==> config.mk <==
export PLATFORM = asap7
export DESIGN_NAME = fine_data_encoder
export DESIGN_NICKNAME = d
export VERILOG_FILES = /design/src/rtl/fpmroc_tdc_pkg.sv /design/src/rtl/fine_group_enc.sv /design/src/rtl/fine_data_encoder.sv
export SDC_FILE = /design/constraint.sdc
export NUM_CORES = 1
export LEC_CHECK = 0
export BUFFER_PORTS_ARGS = -buffer_cell BUFx2_ASAP7_75t_R
export CAP_MARGIN = 20
export CORE_UTILIZATION = 60
export CORNER = TC
export CTS_BUF_LIST = BUFx8_ASAP7_75t_R
export DETAILED_ROUTE_END_ITERATION = 16
export PLACE_DENSITY = 0.82
export SLEW_MARGIN = 20
export SYNTH_ARGS = -nofsm -noshare
export SYNTH_HDL_FRONTEND = slang
export SYNTH_SLANG_ARGS = --single-unit
==> constraint.sdc <==
# times in ps, capacitances in fF
create_clock -name clk40M -period 390 [get_ports clk40M]
set_input_delay 19.5 -clock clk40M [delete_from_list [all_inputs] [get_ports clk40M]]
set_output_delay 19.5 -clock clk40M [all_outputs]
set_load 2 [all_outputs]
==> src/rtl/fpmroc_tdc_pkg.sv <==
// Shared constants and types for the FPMROC TDC fine-time path.
// The 55-stage ring snapshot is encoded as 11 groups of 5 stages.
package fpmroc_tdc_pkg;

  localparam int FINE_W     = 55;
  localparam int FINE_GRP   = 11;
  localparam int GRP_W      = 5;
  localparam int FINE_BIN_W = 7;
  localparam int FINE_MAX   = 109;
  localparam int GRP_OFF_W  = 3;

  typedef struct packed {
    logic [FINE_BIN_W-1:0] code;
    logic                  err;
  } fine_result_t;

endpackage

==> src/rtl/fine_group_enc.sv <==
// Transition detector for one 5-stage group of the ring snapshot.
// Bit 0 of the group is compared against the MSB of the group below it.
module fine_group_enc
  import fpmroc_tdc_pkg::*;
(
  input  logic [GRP_W-1:0]     grp,
  input  logic                 prev_msb,
  output logic                 trans,
  output logic                 multi,
  output logic [GRP_OFF_W-1:0] offset
);

  logic [GRP_W-1:0] diff;

  // diff[i] set means stage i differs from the stage just below it.
  assign diff  = grp ^ {grp[GRP_W-2:0], prev_msb};
  assign trans = |diff;
  assign multi = |(diff & (diff - GRP_W'(1)));

  // NOTE: every always_comb output gets a default before any conditional
  // update, otherwise synthesis infers a latch for the unassigned paths.
  always_comb begin
    offset = '0;
    for (int i = GRP_W - 1; i >= 0; i--) begin
      if (diff[i]) offset = GRP_OFF_W'(i);
    end
  end

endmodule

==> src/rtl/fine_data_encoder.sv <==
// Fine-time encoder: 55-bit ring snapshot -> registered 7-bit code 0..109
// plus a bubble/invalid flag. One cycle latency, one code per cycle.
module fine_data_encoder
  import fpmroc_tdc_pkg::*;
(
  input  logic                  clk40M,
  input  logic                  rst_n,
  input  logic [FINE_W-1:0]     fine_raw_code,
  output logic [FINE_BIN_W-1:0] fine_bin_code,
  output logic                  fine_code_err
);

  logic [FINE_GRP-1:0]  prev_msb;
  logic [FINE_GRP-1:0]  xor_res1;
  logic [FINE_GRP-1:0]  and_res1;
  logic [FINE_GRP-1:0]  xor_res2;
  logic [FINE_GRP-1:0]  grp_multi;
  logic [GRP_OFF_W-1:0] grp_off [FINE_GRP];

  logic                  v;
  logic [FINE_BIN_W-1:0] run_len;
  logic [FINE_BIN_W-1:0] pos;
  fine_result_t          res_d;
  fine_result_t          res_q;

  assign v = fine_raw_code[0];

  // Group 0 compares stage 0 with itself, so it never flags at bit 0.
  always_comb begin
    prev_msb    = '0;
    prev_msb[0] = fine_raw_code[0];
    for (int g = 1; g < FINE_GRP; g++) begin
      prev_msb[g] = fine_raw_code[g*GRP_W-1];
    end
  end

  for (genvar g = 0; g < FINE_GRP; g++) begin : g_grp
    fine_group_enc u_enc (
      .grp      (fine_raw_code[g*GRP_W +: GRP_W]),
      .prev_msb (prev_msb[g]),
      .trans    (xor_res1[g]),
      .multi    (grp_multi[g]),
      .offset   (grp_off[g])
    );
  end

  // Lowest flagged group wins; any other flagged group is a bubble.
  assign and_res1 = xor_res1 & (~xor_res1 + FINE_GRP'(1));
  assign xor_res2 = xor_res1 & ~and_res1;

  // pos is the index of the first stage that differs from stage 0, which
  // equals the run length p; with no transition the whole ring is one run.
  always_comb begin
    pos = '0;
    for (int g = 0; g < FINE_GRP; g++) begin
      if (and_res1[g]) begin
        pos = pos | (FINE_BIN_W'(g*GRP_W) + {{(FINE_BIN_W-GRP_OFF_W){1'b0}}, grp_off[g]});
      end
    end
    run_len    = (|xor_res1) ? pos : FINE_BIN_W'(FINE_W);
    res_d.code = v ? (run_len - FINE_BIN_W'(1)) : (run_len + FINE_BIN_W'(FINE_W - 1));
    res_d.err  = (|xor_res2) | (|grp_multi);
  end

  // NOTE: sequential state uses non-blocking assignments so every register
  // samples the pre-edge value regardless of process ordering.
  always_ff @(posedge clk40M or negedge rst_n) begin
    if (!rst_n) res_q <= '0;
    else        res_q <= res_d;
  end

  assign fine_bin_code = res_q.code;
  assign fine_code_err = res_q.err;

endmodule

; Word-level counts from Yosys, hierarchy flattened
; Cells that the tools add are included.
[word_totals]
regBits = 8
output_inout_bits = 8
wordCells = 145
[op_classes]
bitwise = 37
add_sub_neg = 24
reduce_logical = 14
n_mux = 68
[op_table]
columns = op, count
row1 = $mux 3, 56
row2 = $reduce_or 55->1, 2
row3 = $mux 7, 11
row4 = $and 5x5->5, 11
row5 = $reduce_or 5->1, 11
row6 = $sub 5x1->5 const B, 11
row7 = $xor 5x5->5, 11
row8 = $add 6x3->7 const A, 4
row9 = $or 7x7->7, 4
row10 = $and 11x11->11, 2
row11 = $not 11->11, 2
row12 = $or 7x6->7, 3
row13 = $add 5x3->6 const A, 3
row14 = $or 7x5->7, 2
row15 = $add 11x1->11 const B, 1
row16 = $reduce_or 11->1, 1
row17 = $add 4x3->5 const A, 2
row18 = $add 7x6->7 const B, 1
row19 = $sub 7x1->7 const B, 1
row20 = $add 3x3->4 const A, 1
row21 = $mux 4, 1
row22 = $or 3x4->4, 1
row23 = $or 1x1->1, 1

; Logic depth before layout (Yosys ltp)
; Gate-level depths: netlist (run 1).
[depth]
word_depth = 30
mapped_depth = 12
ltp_nobuf = 9

; By module
; From an unflattened synthesis (run 1), not the netlist that was laid out.
[unflattened]
hier_cells = 491
hier_area_um2 = 49.149
[modules_own_cells]
columns = module, area_per_inst_um2, seq_area_each_um2, cells_per_inst, instances
row1 = fine_group_enc, 2.712, 0.000, 29, 11
row2 = fine_data_encoder, 19.318, 3.033, 172, 1

; Least setup slack after synthesis (run 1)
; OpenSTA, ideal clock, no wires.
[synth_timing]
kind = input-to-reg
startpoint = in fine_raw_code[18]
endpoint = reg res_q, in the netlist fine_bin_code[5]
cell_stages = 12
path_slack_ps = 15.4
t_arrival_ps = 350.1
t_required_ps = 365.6
cell_sequence = BUFx4f -> AND4x1 -> AO32x1 -> BUFx6f -> AND4x2 -> BUFx6f -> OA211x2 -> OR4x1 -> OR4x1 -> OR4x1 -> AO21x1 -> XNOR2x1
[synth_rtl]
columns = element, line_no
row1 = start: declaration, fine_data_encoder.sv:8  ; input logic [FINE_W-1:0] fine_raw_code,
row2 = end signal: assignment, fine_data_encoder.sv:69  ; else res_q <= res_d;
row3 = end: declaration, fine_data_encoder.sv:24  ; fine_result_t res_q;

==> run metrics, run 1 <==
maximum clock frequency=~2.9 GHz; TritonCTS buffer count=3; DR pass1 iterations=6; Yosys top cell by area=AND3x1; Post-synth top flop=DFFASRHQNx1; Cell variety after synth=43; synthesized area=between 50 and 60 um^2; H-tree depth=1; PortBufs=between 60 and 70; startpoint types=primary input; Sw Ratio=between 40% and 50%; maximum vdd ir drop=1740 uV; Sink Count=8; DP Wirelength=1130 um; # IOs=65; commonest non-fill, non-tap cell in the layout=INVx1; status=finished, final reports clean; largest net degree at the start of global routing=14; Worst setup EP type=flop; # hold bufs at CTS=2; Worst Setup SP=fine_raw_code[19]; CP required=413 ps; GRT Total Usage=a little under an eighth; Initial Util=61.9%; Critical Path Sink=fine_bin_code[5]$_DFF_PN0_; postcts setup bufs=0; Area growth, synth to finish=14.4%; Max Transition Viols Final=0; main area contributors after synthesis=AND3x1 (7.9%), AO21x1 (7.3%), NOR2x1 (5.8%), DFFASRHQNx1 (5.7%), INVx1 (5.7%); Final GP Congestion=roughly 0.63; crit-path cells=BUFx2, AND2x2, AND5x1, OR2x2, OA211x2, OR4x1, OR4x1, OR4x1, AO21x1, XNOR2x1; relative slew slack=a little over 80%; post_cts resized=0; Crit Path Category=in2reg; FF+latch count, synth=8; Via Count=roughly 5400; RSZ-0062 raised after global routing=no; first-pass GRT wire length=roughly 2100 um; number of setup violations in the final report=0; via density per instance=about 8; cell count after placement=between 600 and 700; Clock power frac=18.7%; die width=11.4 um; P_sw=between 0.07 and 0.08 mW; Internal=around 0.11 mW; crit-path max FO=13; max-cap viol count=0; Cell Pwr Density=3050 mW/mm^2; Antenna Nets Post-Route=0; Leak=49.8 nW; CP most frequent cell=OR4x1; total gr overflow=0; FFs w/ async S/R, synth=100%; drt wl/cell=1.94 um; Hold Violations, Final=0; synth warn=1; post-route insts no fill=678; vias in the first global route=between 4000 and 5000; count of nets after finishing=about 670; # rows=34; Setup TNS=0 ps; share of the synthesized area in the top cell type=7.91%; WL final=approximately 1300 um; # diodes=0; arrival time of the worst setup path=approximately 370 ps; Avg Cell Area, Syn=around 0.099 um^2; Root Buffer=BUFx8; share of cells above drive strength 1=between 30% and 40%; period utilisation layout=approximately nine tenths; Die Footprint=roughly 130 um^2; commonest non-fill, non-tap cells in the layout=INVx1 (69), BUFx2 (66), AND3x1 (48), AO21x1 (44), BUFx3 (44); Die Ht=11.4 um; core area=between 80 and 90 um^2; CTS clk-pin slew, worst paths=~10 ps; Worst path max stage delay=49 ps; Max Root-Sink Buffers=2; minimum clock period=roughly 350 ps; initial DRC count=approximately 180; Slew @ Worst Pin=roughly 57 ps; Hold Path Class=in2async; register area share after synthesis=~5.7%; power share of the sequential group=between 10 and 15%; DRC=0; Comb pwr share=roughly 69%; CP max stage cell=OR4x1; CTS tree=built; Syn Inst Count=about 540
-- critical path: cells and delay by family --
family / cells / cell delay, ps
and+or+nand+nor: 6 / 234
AOI/OAI and AO/OA: 2 / 71
buffers and inverters: 1 / 27
xor gates and xnor gates: 1 / 13
-- metrics by stage --
stage	area, um^2	worst slack (ps)	hold slack (ps)	util (%)	power [mW]
floorplan	53.4	15.4	-1.66	-	0.121
global placement	60.1	6.45	18.8	70.0	0.147
detailed placement	60.1	0.692	19.3	70.0	0.149
CTS	60.7	48.8	7.18	70.8	0.185
global route	60.7	34.9	9.47	70.8	0.192
finish	60.7	44.6	7.83	70.8	0.185
-- cell type report --
cell class	count	area [um^2]
tie	8	0.350
sequential	8	3.03
timing repair buffer	114	9.24
inverter	69	3.02
tap	68	1.98
clock buffer	3	0.525
fill	502	25.0
multi-input combinational	408	42.6
-- kinds of logic (layout without fill, tap and decap cells) --
family	after synthesis	count (layout)	synth area share [%]
compound gates	142	142	30.6
other cells	1	8	0.0824
flops	8	8	5.71
xor+xnor	10	10	3.10
simple gates	254	254	46.0
fa+ha+maj	2	2	0.494
buf+inv	120	186	14.0
-- worst min-delay path by stage --
stage                            endpoint  slack [ps]  cells after the start
6_report       fine_bin_code[5]$_DFF_PN0_           8                      3
5_1_grt        fine_bin_code[4]$_DFF_PN0_           9                      3
4_1_cts        fine_bin_code[5]$_DFF_PN0_           7                      3
3_5_place_dp   fine_bin_code[5]$_DFF_PN0_          19                      1
3_3_place_gp      fine_code_err$_DFF_PN0_          19                      1
2_1_floorplan  fine_bin_code[0]$_DFF_PN0_          -2                      0
-- Yosys cell counts, types with 2 or more instances --
| library cell | n |
|---|---|
| AND2x2 | 27 |
| AND3x1 | 48 |
| AND4x1 | 20 |
| AND5x1 | 13 |
| AO21x1 | 44 |
| AO221x1 | 9 |
| AO22x1 | 13 |
| AO32x1 | 12 |
| AOI21x1 | 7 |
| AOI22x1 | 6 |
| BUFx2 | 32 |
| BUFx3 | 9 |
| BUFx4f | 4 |
| BUFx6f | 5 |
| DFFASRHQNx1 | 8 |
| INVx1 | 69 |
| MAJx2 | 2 |
| NAND2x1 | 26 |
| NAND3x1 | 6 |
| NOR2x1 | 35 |
| NOR3x1 | 6 |
| OA211x2 | 15 |
| OA21x2 | 14 |
| OA22x2 | 2 |
| OAI21x1 | 10 |
| OAI22x1 | 4 |
| OR2x2 | 12 |
| OR3x1 | 28 |
| OR4x1 | 24 |
| OR5x1 | 7 |
| XNOR2x1 | 3 |
| XNOR2x2 | 3 |
| XOR2x2 | 4 |
-- state kept, by name, summed over array words and instances (netlist names) --
signal and flops:
fine_code_err 1, fine_bin_code 7
-- metal layers --
metal	share of wire, %	global-route usage [%]	vias to the layer above	wire length (um)
M5	3.7	2.80	0	49
M6	0	0	0	0
M3	50	24.9	451	665
M2	32	25.8	2774	424
M1	-	-	2101	-
M7	0	0	-	0
M4	13	3.19	60	177
-- power by group through the flow --
| stage | Clock (mW) | Combinational (mW) | Sequential (mW) |
|---|---|---|---|
| 2_1_floorplan | 0 | 0.0975 | 0.0237 |
| 3_3_place_gp | 0 | 0.123 | 0.0237 |
| 3_5_place_dp | 0 | 0.126 | 0.0238 |
| 4_1_cts | 0.0349 | 0.126 | 0.0235 |
| 5_1_grt | 0.0361 | 0.132 | 0.0236 |
| 6_report | 0.0346 | 0.127 | 0.0235 |
Note: power is estimated with default switching activity, not from simulation.
==> run 2, diff against run 1 <==
--- a/config.mk
+++ b/config.mk
@@ -7,6 +7,7 @@
 export LEC_CHECK = 0
 export BUFFER_PORTS_ARGS = -buffer_cell BUFx2_ASAP7_75t_R
 export CAP_MARGIN = 20
+export CORE_ASPECT_RATIO = 1.75
 export CORE_UTILIZATION = 60
 export CORNER = TC
 export CTS_BUF_LIST = BUFx8_ASAP7_75t_R
==> run 2 against run 1 <==
Net effect:
- utilization up 0.35 points
- clock power about the same
- flip-flop and latch count unchanged
- sequential share of layout area about the same
- critical path depth up 1
- largest power group unchanged
==> run metrics, run 2 (synthesized netlist as in run 1, its figures left out) <==
routed length on M3=between 700 and 800 um; Final GP Congestion=between 0.6 and 0.7; Leak=slightly below 50 nW; Initial Util=about three fifths; drt wl/cell=around 1.9 um; # IOs=65; CP most frequent cell=AO21x1; RSZ-0062 raised after global routing=no; P_sw=0.0769 mW; TritonCTS buffer count=3; PortBufs=64; GRT Total Usage=between 10 and 15%; Die Ht=approximately 14 um; H-tree depth=1; CTS clk-pin slew, worst paths=between 9 and 10 ps; first-pass GRT wire length=roughly 2100 um; max-cap viol count=0; relative slew slack=between 80% and 90%; arrival time of the worst setup path=368 ps; Internal=0.108 mW; maximum clock frequency=2.89 GHz; Max Transition Viols Final=0; Area growth, synth to finish=15.2%; power share of the sequential group=about 13%; CP required=412 ps; vias in the first global route=5095; # diodes=0; minimum clock period=345 ps; Die Footprint=132 um^2; pre-CTS setup slack=approximately 2.8 ps; initial DRC count=about 160; core area=between 80 and 90 um^2; WL final=~1300 um; Hold Path Class=in2async; Cell Pwr Density=3020 mW/mm^2; Slew @ Worst Pin=~60 ps; Worst path max stage delay=between 50 and 60 ps; crit-path max FO=8; max reg flops=7; crit-path cells=BUFx2, AND5x1, AO21x1, AND4x2, AND3x1, BUFx3, AO21x1, OR4x1, OR4x1, AO21x1, XNOR2x1; Final WS setup=about 45 ps; Worst setup EP type=flop; number of setup violations in the final report=0; Antenna Nets Post-Route=0; count of nets after finishing=668; DRC=0; share of cells above drive strength 1=33.0%; M4 Wirelength=between 100 and 150 um; total gr overflow=0; Max Root-Sink Buffers=2; CTS tree=built; status=finished, final reports clean; Sink Count=8; via density per instance=between 7 and 8; Hold Violations, Final=0; Setup TNS=0 ps; commonest non-fill, non-tap cells in the layout=INVx1 (69), BUFx2 (66), AND3x1 (48), BUFx3 (45), AO21x1 (44); die width=slightly above 9 um; # rows=45; M2 Wirelength=360 um; largest net degree at the start of global routing=14; Comb pwr share=roughly 69%; Crit Path Category=in2reg; period utilisation layout=approximately nine tenths; Clock power frac=18.6%; commonest non-fill, non-tap cell in the layout=INVx1; WHS=6.42 ps; startpoint types=primary input; Sw Ratio=41.6%; Via Count=5393; Root Buffer=BUFx8; maximum vdd ir drop=1110 uV; CP max stage cell=AND4x2; DR pass1 iterations=4; DP Wirelength=1150 um
[run 2: layout make-up]
cell class | count | area, um^2
Sequential cell | 8 | 3.03
Tap cell | 90 | 2.62
Fill cell | 496 | 24.8
Inverter | 69 | 3.02
Timing Repair Buffer | 113 | 9.04
Clock buffer | 3 | 0.525
Multi-Input combinational cell | 408 | 42.6
Tie cell | 8 | 0.350
[run 2: worst max-delay path by stage]
| stage | from | endpoint | slack, ps | cells after the start |
|---|---|---|---|---|
| floorplan | fine_raw_code[18] | fine_bin_code[5]$_DFF_PN0_ | 15 | 12 |
| global placement | fine_raw_code[5] | fine_bin_code[5]$_DFF_PN0_ | 11 | 11 |
| detailed placement | fine_raw_code[4] | fine_bin_code[5]$_DFF_PN0_ | 3 | 11 |
| CTS | fine_raw_code[4] | fine_bin_code[5]$_DFF_PN0_ | 51 | 11 |
| global route | fine_raw_code[4] | fine_bin_code[5]$_DFF_PN0_ | 43 | 11 |
| finish | fine_raw_code[4] | fine_bin_code[5]$_DFF_PN0_ | 45 | 11 |
[run 2: stage by stage]
stage	utilization [%]	total power, mW	cell area (um^2)	cells
detailed placement	70.4	0.149	60.5	694
CTS	71.2	0.184	61.2	699
floorplan	-	0.121	53.4	544
global route	71.2	0.191	61.2	699
finish	71.2	0.185	61.2	699
global placement	70.4	0.147	60.5	694
[run 2: what timing repair did]
action	in CTS	in global routing
hold buffers	2	0
gates resized for setup	0	0
endpoints found under the hold margin	8	0
setup buffers	0	0
[run 2: power groups by stage]
stage          combinational, mW  sequential [mW]  clock (mW)
6_report                   0.127           0.0234      0.0344
5_1_grt                    0.131           0.0235      0.0360
4_1_cts                    0.126           0.0235      0.0344
3_5_place_dp               0.125           0.0238           0
3_3_place_gp               0.123           0.0238           0
2_1_floorplan             0.0975           0.0237           0
[run 2: critical path, delay by kind of cell]
kind / cells / cell delay (ps)
AO/OA/AOI/OAI: 3 / 74
buffers and inverters: 2 / 52
AND/OR/NAND/NOR: 5 / 195
XOR/XNOR: 1 / 22
[run 2: routing by layer]
metal | vias to the layer above | share of wire [%] | GRT usage [%]
M1 | 2098 | - | -
M2 | 2796 | 27 | 20.9
M3 | 408 | 58 | 30.2
M4 | 91 | 8.3 | 1.40
M5 | 0 | 6.9 | 5.43
M6 | 0 | 0 | 0
M7 | - | 0 | 0
==> run 3, diff against run 2 <==
--- a/config.mk
+++ b/config.mk
@@ -5,10 +5,10 @@
 export SDC_FILE = /design/constraint.sdc
 export NUM_CORES = 1
 export LEC_CHECK = 0
+export ABC_AREA = 1
 export BUFFER_PORTS_ARGS = -buffer_cell BUFx2_ASAP7_75t_R
-export CAP_MARGIN = 20
 export CORE_ASPECT_RATIO = 1.75
-export CORE_UTILIZATION = 60
+export CORE_UTILIZATION = 61
 export CORNER = TC
 export CTS_BUF_LIST = BUFx8_ASAP7_75t_R
 export DETAILED_ROUTE_END_ITERATION = 16
==> run 3 against run 2 <==
Net effect:
- synthesized cell count rose by 1.5%
- critical endpoint unchanged
- largest power group unchanged
- wire length fell by 1.3%
- sequential power rose by 9.4%
- global-route usage fell by 0.64 points
- count of clock-buffer cells in the layout did not move
- highest routed layer unchanged
- utilization rose by 3.9 points
- flip-flop and latch count did not move
==> run metrics, run 3 <==
TritonCTS buffer count=3; share of the synthesized area in the top cell type=15.8%; P_sw=roughly 0.12 mW; CTS clk-pin slew, worst paths=10 ps; Yosys top cell by area=NOR2x1; Via Count=~4600; # rows=48; Cell Pwr Density=~3700 mW/mm^2; register area share after synthesis=under 10%; Worst setup EP type=flop; commonest non-fill, non-tap cells in the layout=NOR2x1 (109), INVx1 (75), NAND2x1 (72), BUFx2 (66), XOR2x2 (49); Post-synth top cells=NOR2x1 (109), INVx1 (75), NAND2x1 (72), XOR2x2 (49), NAND3x1 (33); synth warn=1; share of cells above drive strength 1=about two fifths; DP Wirelength=1280 um; Crit Path Category=in2reg; Clock power frac=13.3%; max reg flops=7; commonest non-fill, non-tap cell in the layout=NOR2x1; Die Footprint=roughly 140 um^2; top-count cell post-synth=NOR2x1; Cell variety after synth=35; WHS=about 6.8 ps; GRT Total Usage=11.6%; Leak=approximately 55 nW; Max Root-Sink Buffers=2; Hold Violations, Final=0; # hold bufs at CTS=2; core area=slightly below 100 um^2; DR pass1 iterations=3; drt wl/cell=around 1.7 um; Max Transition Viols Final=0; WL final=1330 um; Die Ht=~15 um; Power Total=around 0.27 mW; die width=between 9 and 10 um; Area growth, synth to finish=19.9%; vias in the first global route=roughly 4700; # diodes=0; arrival time of the worst setup path=382 ps; CP max stage cell=XOR2x2; power share of the sequential group=9.6%; postcts setup bufs=0; Comb pwr share=about 77%; initial DRC count=49; Final WS setup=~32 ps; CTS tree=built; Sw Ratio=~46%; Antenna Nets Post-Route=0; RSZ-0062 raised after global routing=no; via density per instance=roughly 6; crit-path cells=BUFx2, XOR2x2, NOR2x1, BUFx3, NAND2x1, NOR2x1, NOR2x1, NAND2x2, AOI21x1, NOR2x1, NAND2x1, NOR2x1, NAND2x1, NOR3x1, AOI21x1, OAI21x1, NAND2x2; synthesized area=60.4 um^2; count of nets after finishing=between 700 and 800; post_cts resized=0; Hold Path Class=in2async; family with the most delay on the worst path=simple AND/OR/NAND/NOR gates; Syn Inst Count=~550; Worst path max stage delay=a little under 40 ps; period utilisation layout=slightly above 90%; startpoint types=primary input; maximum clock frequency=2.79 GHz; Initial Util=between 60% and 70%; crit-path max FO=5; largest net degree at the start of global routing=11; Post-synth top flop=DFFASRHQNx1; Sink Count=8; Final GP Congestion=0.591; Buf+Inv Stages, Crit Path=2; H-tree depth=1; FF+latch count, synth=8; minimum clock period=about 360 ps; Fill cells=~530; relative slew slack=78.6%; Root Buffer=BUFx8; pre-CTS setup slack=-12.1 ps; main area contributors after synthesis=NOR2x1 (16%), XOR2x2 (13%), NAND2x1 (10%), NAND3x1 (8.8%), XNOR2x2 (8.5%); Slew @ Worst Pin=68.5 ps; Setup TNS=0 ps; Avg Cell Area, Syn=approximately 0.11 um^2; CP most frequent cell=NOR2x1; PortBufs=64; CP required=a little over 400 ps; DRC=0; Area after DPL=between 70 and 80 um^2; status=finished, final reports clean; number of setup violations in the final report=0; maximum vdd ir drop=between 1000 and 1500 uV; max-cap viol count=0; FFs w/ async S/R, synth=100%; Internal=~0.14 mW; # IOs=65; first-pass GRT wire length=between 2000 and 2500 um; cell area after layout=roughly 72 um^2; total gr overflow=0
-- run 3: cell types whose count changed in the layout (fill, tap and decap cells not counted), moves of 12 or more --
cell     change
NOR2x2      +13
NAND3x1     +27
NOR2x1      +74
NAND2x1     +46
OR3x1       -22
AO32x1      -12
OR4x1       -20
AND3x1      -45
AO21x1      -15
XNOR2x2     +29
XOR2x2      +45
AND5x1      -12
AND4x1      -19
NOR3x1      +14
-- run 3: final cells by class --
cell class	count	area [um^2]	area share, %
Tap cell	96	2.80	3.86
Multi-Input combinational cell	454	53.5	73.8
Sequential cell	8	3.03	4.19
Tie cell	8	0.350	0.483
Inverter	79	3.51	4.85
Timing Repair Buffer	110	8.78	12.1
Clock buffer	3	0.525	0.724
-- run 3: cells by family (layout without fill, tap and decap cells) --
family                    count (synthesis)  count (layout)  synth area share, %
DFF                                       8               8                 5.02
buffers and inverters                    82             192                 6.44
xor gates and xnor gates                 82              82                 21.8
other                                     1               8               0.0724
and+or+nand+nor                         295             295                 52.8
AOI/OAI and AO/OA                        77              77                 13.8
-- run 3: path summary, 6_finish.rpt --
path / start / depth (start not counted) / slack (ps) / endpoint
setup / recovery: fine_raw_code[15] / 17 / 32 / fine_bin_code[5]$_DFF_PN0_
hold / removal: rst_n / 3 / 7 / fine_bin_code[6]$_DFF_PN0_
max in group asynchronous: rst_n / 3 / 372 / fine_code_err$_DFF_PN0_
min in group clk40M: fine_raw_code[0] / 3 / 14 / fine_bin_code[6]$_DFF_PN0_
-- run 3: layer usage --
metal / vias to the layer above / wire (um) / part of all wire (%) / GRT usage (%)
M2: 2451 / 356 / 27 / 18.1
M1: 1950 / - / - / -
M7: - / 0 / 0 / 0
M6: 0 / 0 / 0 / 0
M4: 52 / 68 / 5.1 / 1.67
M3: 181 / 818 / 62 / 30.5
M5: 0 / 82 / 6.2 / 4.42
-- run 3: metrics by stage --
| stage | instances | util [%] |
|---|---|---|
| global placement | 753 | 74.3 |
| finish | 758 | 75.0 |
| detailed placement | 753 | 74.3 |
| CTS | 758 | 75.0 |
| global route | 758 | 75.0 |
| floorplan | 552 | - |
-- run 3: power by group through the flow --
stage	logic [mW]	registers, mW	clock network [mW]
global placement	0.201	0.0259	0
detailed placement	0.205	0.0260	0
global route	0.214	0.0258	0.0359
floorplan	0.152	0.0258	0
CTS	0.205	0.0256	0.0351
finish	0.206	0.0256	0.0353
